File: src/rtl/nios2_mem_arbiter.sv
// Two-master arbiter in front of a single-port on-chip memory.
// m0 (CPU data) has fixed priority; m1 (debug/loader) is forced a grant after
// m0 has won STARVE_LIMIT contested cycles in a row. Writes reach the memory
// only with debugaccess set; blocked writes are still accepted and flagged on
// prot_err one cycle later. Read data returns one cycle after the grant.
module nios2_mem_arbiter #(
    parameter int unsigned ADDR_W       = 5,
    parameter int unsigned DATA_W       = 16,
    parameter int unsigned BE_W         = 2,
    parameter int unsigned STARVE_LIMIT = 4
) (
    input  logic              clk,
    input  logic              reset,
    input  logic              freeze,

    input  logic [ADDR_W-1:0] m0_address,
    input  logic [BE_W-1:0]   m0_byteenable,
    input  logic              m0_read,
    input  logic              m0_write,
    input  logic [DATA_W-1:0] m0_writedata,
    input  logic              m0_debugaccess,
    output logic              m0_waitrequest,
    output logic [DATA_W-1:0] m0_readdata,
    output logic              m0_readdatavalid,

    input  logic [ADDR_W-1:0] m1_address,
    input  logic [BE_W-1:0]   m1_byteenable,
    input  logic              m1_read,
    input  logic              m1_write,
    input  logic [DATA_W-1:0] m1_writedata,
    input  logic              m1_debugaccess,
    output logic              m1_waitrequest,
    output logic [DATA_W-1:0] m1_readdata,
    output logic              m1_readdatavalid,

    output logic [ADDR_W-1:0] mem_address,
    output logic [BE_W-1:0]   mem_byteenable,
    output logic              mem_chipselect,
    output logic              mem_write,
    output logic [DATA_W-1:0] mem_writedata,
    output logic              mem_debugaccess,
    output logic              mem_clken,
    input  logic [DATA_W-1:0] mem_readdata,

    output logic              prot_err
);

    localparam logic [3:0] LIMIT = 4'(STARVE_LIMIT);

    typedef enum logic [1:0] {
        OWN_NONE,
        OWN_M0,
        OWN_M1
    } owner_e;

    owner_e     owner;
    logic       req0, req1;
    logic       win_write, win_debug;
    logic [3:0] starve_q, starve_d;
    logic       rd_pend0_q, rd_pend0_d;
    logic       rd_pend1_q, rd_pend1_d;
    logic       prot_err_q, prot_err_d;

    assign req0 = m0_read | m0_write;
    assign req1 = m1_read | m1_write;

    // Same-cycle grant: fixed m0 priority, m1 forced once the starvation count hits the limit
    always_comb begin
        owner = OWN_NONE;
        if (!reset && !freeze) begin
            if (req0 && req1) begin
                owner = (starve_q == LIMIT) ? OWN_M1 : OWN_M0;
            end else if (req0) begin
                owner = OWN_M0;
            end else if (req1) begin
                owner = OWN_M1;
            end
        end
    end

    // Route the winner's command to the memory port; idle port drives all zeros
    always_comb begin
        mem_address     = '0;
        mem_byteenable  = '0;
        mem_writedata   = '0;
        mem_debugaccess = 1'b0;
        mem_chipselect  = 1'b0;
        win_write       = 1'b0;
        win_debug       = 1'b0;
        unique case (owner)
            OWN_M0: begin
                mem_address     = m0_address;
                mem_byteenable  = m0_byteenable;
                mem_writedata   = m0_writedata;
                mem_debugaccess = m0_debugaccess;
                mem_chipselect  = 1'b1;
                win_write       = m0_write;
                win_debug       = m0_debugaccess;
            end
            OWN_M1: begin
                mem_address     = m1_address;
                mem_byteenable  = m1_byteenable;
                mem_writedata   = m1_writedata;
                mem_debugaccess = m1_debugaccess;
                mem_chipselect  = 1'b1;
                win_write       = m1_write;
                win_debug       = m1_debugaccess;
            end
            default: ;
        endcase
        mem_write = win_write & win_debug;
    end

    // Next-state for starvation count, read-pending flags and protection error
    always_comb begin
        if (owner == OWN_M1 || !req1) begin
            starve_d = '0;
        end else if (owner == OWN_M0 && starve_q < LIMIT) begin
            starve_d = starve_q + 4'd1;
        end else begin
            starve_d = starve_q;
        end
        // read and write together counts as a write, so no data phase follows
        rd_pend0_d = (owner == OWN_M0) && m0_read && !m0_write;
        rd_pend1_d = (owner == OWN_M1) && m1_read && !m1_write;
        prot_err_d = (owner != OWN_NONE) && win_write && !win_debug;
    end

    // State registers with synchronous reset
    always_ff @(posedge clk) begin
        if (reset) begin
            starve_q   <= '0;
            rd_pend0_q <= 1'b0;
            rd_pend1_q <= 1'b0;
            prot_err_q <= 1'b0;
        end else begin
            starve_q   <= starve_d;
            rd_pend0_q <= rd_pend0_d;
            rd_pend1_q <= rd_pend1_d;
            prot_err_q <= prot_err_d;
        end
    end

    assign m0_waitrequest = (owner != OWN_M0);
    assign m1_waitrequest = (owner != OWN_M1);

    // Reset arriving the cycle after a grant must hide the still-set pending flag
    assign m0_readdatavalid = rd_pend0_q & ~reset;
    assign m1_readdatavalid = rd_pend1_q & ~reset;
    assign prot_err         = prot_err_q & ~reset;

    assign m0_readdata = mem_readdata;
    assign m1_readdata = mem_readdata;
    assign mem_clken   = 1'b1;

endmodule

File: config.mk
export PLATFORM = asap7
export DESIGN_NAME = nios2_mem_arbiter
export DESIGN_NICKNAME = d
export VERILOG_FILES = /design/src/rtl/nios2_mem_arbiter.sv
export SDC_FILE = /design/constraint.sdc
export NUM_CORES = 1
export LEC_CHECK = 0
export BUFFER_PORTS_ARGS = -buffer_cell BUFx2_ASAP7_75t_R
export CAP_MARGIN = 20
export CORE_ASPECT_RATIO = 1.5
export CORE_MARGIN = 2
export CORE_UTILIZATION = 35
export CORNER = BC
export DETAILED_ROUTE_END_ITERATION = 12
export PLACE_DENSITY = 0.87
export RECOVER_POWER = 50
export SYNTH_ARGS = -nofsm -noshare
export SYNTH_HDL_FRONTEND = slang
export SYNTH_SLANG_ARGS = --single-unit
File: constraint.sdc
# times in ps, capacitances in fF
create_clock -name clk -period 260 [get_ports clk]
set_input_delay 13 -clock clk [delete_from_list [all_inputs] [get_ports clk]]
set_output_delay 13 -clock clk [all_outputs]
set_load 10 [all_outputs]
==> summary.md <==
| Metric | Value |
|---|---|
| Outcome | finished clean |
| Clock tree sinks | 7 |
| Syn Nets | 187 |
| Drt wl/cell | 2.24 microns |
| Detailed Routing Iterations Pass 1 | 3 |
| Worst Clk Skew | 1.16 ps |
| Startpoint Class | flop |
| Final instance area | 17.0 sq um |
| Worst hold margin | 4.74 ps |
| Req. time, crit path | 247 ps |
| GRT Residual Overflow | 0 |
| Compound-gate portion of the synthesized area | 0.283 |
| Share of layout cells above drive strength 1 | 0.635 |
| Yosys Warn Count | 1 |
| Max-slew headroom | 0.751 |
| # IOs | 135 |
| TritonCTS clock tree | done |
| Via Count | 1329 |
| WP data arrival | 231 ps |
| Placed cell areas | 16.5 sq um |
| Clock latency on the worst-skew pair | 27 ps |
| I/O Buffers | 85 |
| Worst reg-to-reg setup slack | 80 ps |
| Critical path capture point type | output port |
| P&R area growth vs syn | 41.9% |
| Routed wire length | 486 microns |
| Main combinational cell family by area after synthesis | buffers and inverters |
| Num CTS Buffers | 3 |
| Post-synth cell types | 21 |
| Vias per inst | 6.12 |
| Fill cell count | 190 |
| Antenna fix cells | 0 |
| Clock transition at the registers of the reported paths | 11 ps |
| Worst slew pin tran | 79.8 ps |
| Adder-cell share of the synthesized area | 0 |
| Post-synthesis simple-gate area fraction | 0.214 |
| Slowest-stage cell, CP | OR5x1 |
| XOR/XNOR share of the synthesized area | 0.0268 |
| Final ANT Viol Nets | 0 |
| DIE HEIGHT | 11.2 microns |
| RSZ-0062 raised after global routing | false |
| Post-layout power | 0.157 mW |
| Place WS | 46.4 ps |
| Most common cell after layout, fill and taps aside | BUFx2 |
| CTS Buffer Depth | 2 |
| Cell Pwr Density | 9230 nW/um^2 |
| Initial core utilization | 0.377 |
| Final period util | 0.939 |
| Syn Inst Count | 116 |
| RePlAce Congestion | 0.494 |
| Crit path time final | 244 ps |
| Total Neg Setup Slack | 0 ps |
| Fin. Hold Viols | 0 |
| Final Setup Violations | 0 |
| Via count of the first global-routing pass | 1170 |
| Multi-input logic area | 6.27 sq um |
| Critical Path Max Stage Delay | 63 ps |
| Core Area | 31.7 sq um |
| First-pass GRT wire length | 676 microns |
| Synth Cell Area | 12.0 sq um |
| Leakage | 10.2 nW |
| Cell Chain, Critical Path | INVx1, OR5x1, BUFx3, AO32x1, BUFx2 |
| Starting DRC count in detailed routing | 24 |
| Max Fclk | 4100 MHz |
| HP Class | input port to flop |
| Root Buffer | BUFx2 |
| Commonest non-fill, non-tap cells in the layout | BUFx2, AO32x1, INVx1 |
| DP HPWL | 417 microns |
| Max Cap Viol | 0 |
| Worst Path Max Fanout | 18 |
| GRT Total Usage | 0.0556 |
| Peak supply drop | 3550 uV |
| Maximum number of pins on one net before global-route repair | 29 |
| Number of synthesized register bits | 7 |
| Setup WS post-layout | 16.0 ps |
| Register area | 2.04 sq um |
| Layout Nets | 239 |
| Die area | 97.9 sq um |
| Final Slew Violations | 0 |
| Post-route DRC violation count | 0 |
| Row count | 25 |
| Die Wd | 8.77 microns |
| Post-cts resize count | 0 |
| Htree depth | 1 |
| Syn Area/Cell | 0.103 sq um |
| Post-synthesis sequential area ratio | 0.171 |
| Critical path class | flop to output port |
-- registers in the layout, summed over array words and instances, names as in the netlist --
name / count
rd_pend1_q: 1
prot_err_q: 1
starve_q: 4
rd_pend0_q: 1
-- final timing paths --
| path | startpoint | endpoint | cells past startpoint |
|---|---|---|---|
| max | starve_q[1] | mem_writedata[4] | 5 |
| min | m1_write | rd_pend1_q | 3 |
| max reg2reg | starve_q[1] | prot_err_q | 4 |
| min reg2reg | starve_q[3] | starve_q[3] | 2 |
-- area by class of cell --
class | instances | share of cell area
Multi-Input combinational cell | 57 | 0.369
Clock buffer | 4 | 0.0172
Timing Repair Buffer | 88 | 0.379
Tie cell | 1 | 0.00258
Sequential cell | 7 | 0.120
Tap cell | 50 | 0.0858
Inverter | 10 | 0.0266
-- routing by layer --
layer	track usage	up-vias	share of wire	wire [microns]
M1	-	498	-	-
M2	0.101	623	0.31	152
M3	0.0846	119	0.36	177
M4	0.0520	71	0.20	95
M5	0.0388	18	0.12	57
M6	0.00516	0	0.0062	3
M7	0	-	0	0
-- what timing repair did --
action                    in CTS  in global routing
hold endpoints to repair       2                  0
hold buffers                   2                  0
setup buffers                  0                  0
-- logic make-up after synthesis --
logic type | Yosys count
flops | 7
buf+inv | 51
xor+xnor | 2
other cells | 1
compound gates | 29
simple gates | 26
-- stage by stage --
stage / instances / utilization
global placement: 211 / 0.522
finish: 217 / 0.536
CTS: 217 / 0.536
global route: 217 / 0.536
detailed placement: 211 / 0.522
floorplan: 116 / -
-- cell usage after synthesis --
| master | count | area share |
|---|---|---|
| AND2x2 | 6 | 0.044 |
| AND2x4 | 1 | 0.012 |
| AND3x1 | 4 | 0.029 |
| AND3x4 | 1 | 0.017 |
| AND4x1 | 4 | 0.034 |
| AND5x1 | 1 | 0.0097 |
| AO21x1 | 1 | 0.0073 |
| AO32x1 | 26 | 0.25 |
| AOI22x1 | 1 | 0.012 |
| BUFx2 | 37 | 0.23 |
| BUFx3 | 2 | 0.015 |
| BUFx6f | 2 | 0.024 |
| DFFHQNx1 | 7 | 0.17 |
| INVx1 | 9 | 0.033 |
| INVx2 | 1 | 0.0049 |
| NOR2x1 | 6 | 0.044 |
| OA211x2 | 1 | 0.0097 |
| OR2x2 | 2 | 0.015 |
| OR5x1 | 1 | 0.0097 |
| TIEHIx1 | 1 | 0.0037 |
| XNOR2x2 | 2 | 0.027 |
-- power breakdown --
part	internal (mW)	switching (mW)
Sequential	0.0419	0.000555
Combinational	0.0316	0.0479
Clock	0.0202	0.0146
-- critical path: cells and delay by family (launching register included) --
family          cells  cell delay (ps)
simple gates        1               63
flops               1               43
compound gates      1               25
buf+inv             3               67
(Power assumes the default switching activity.)
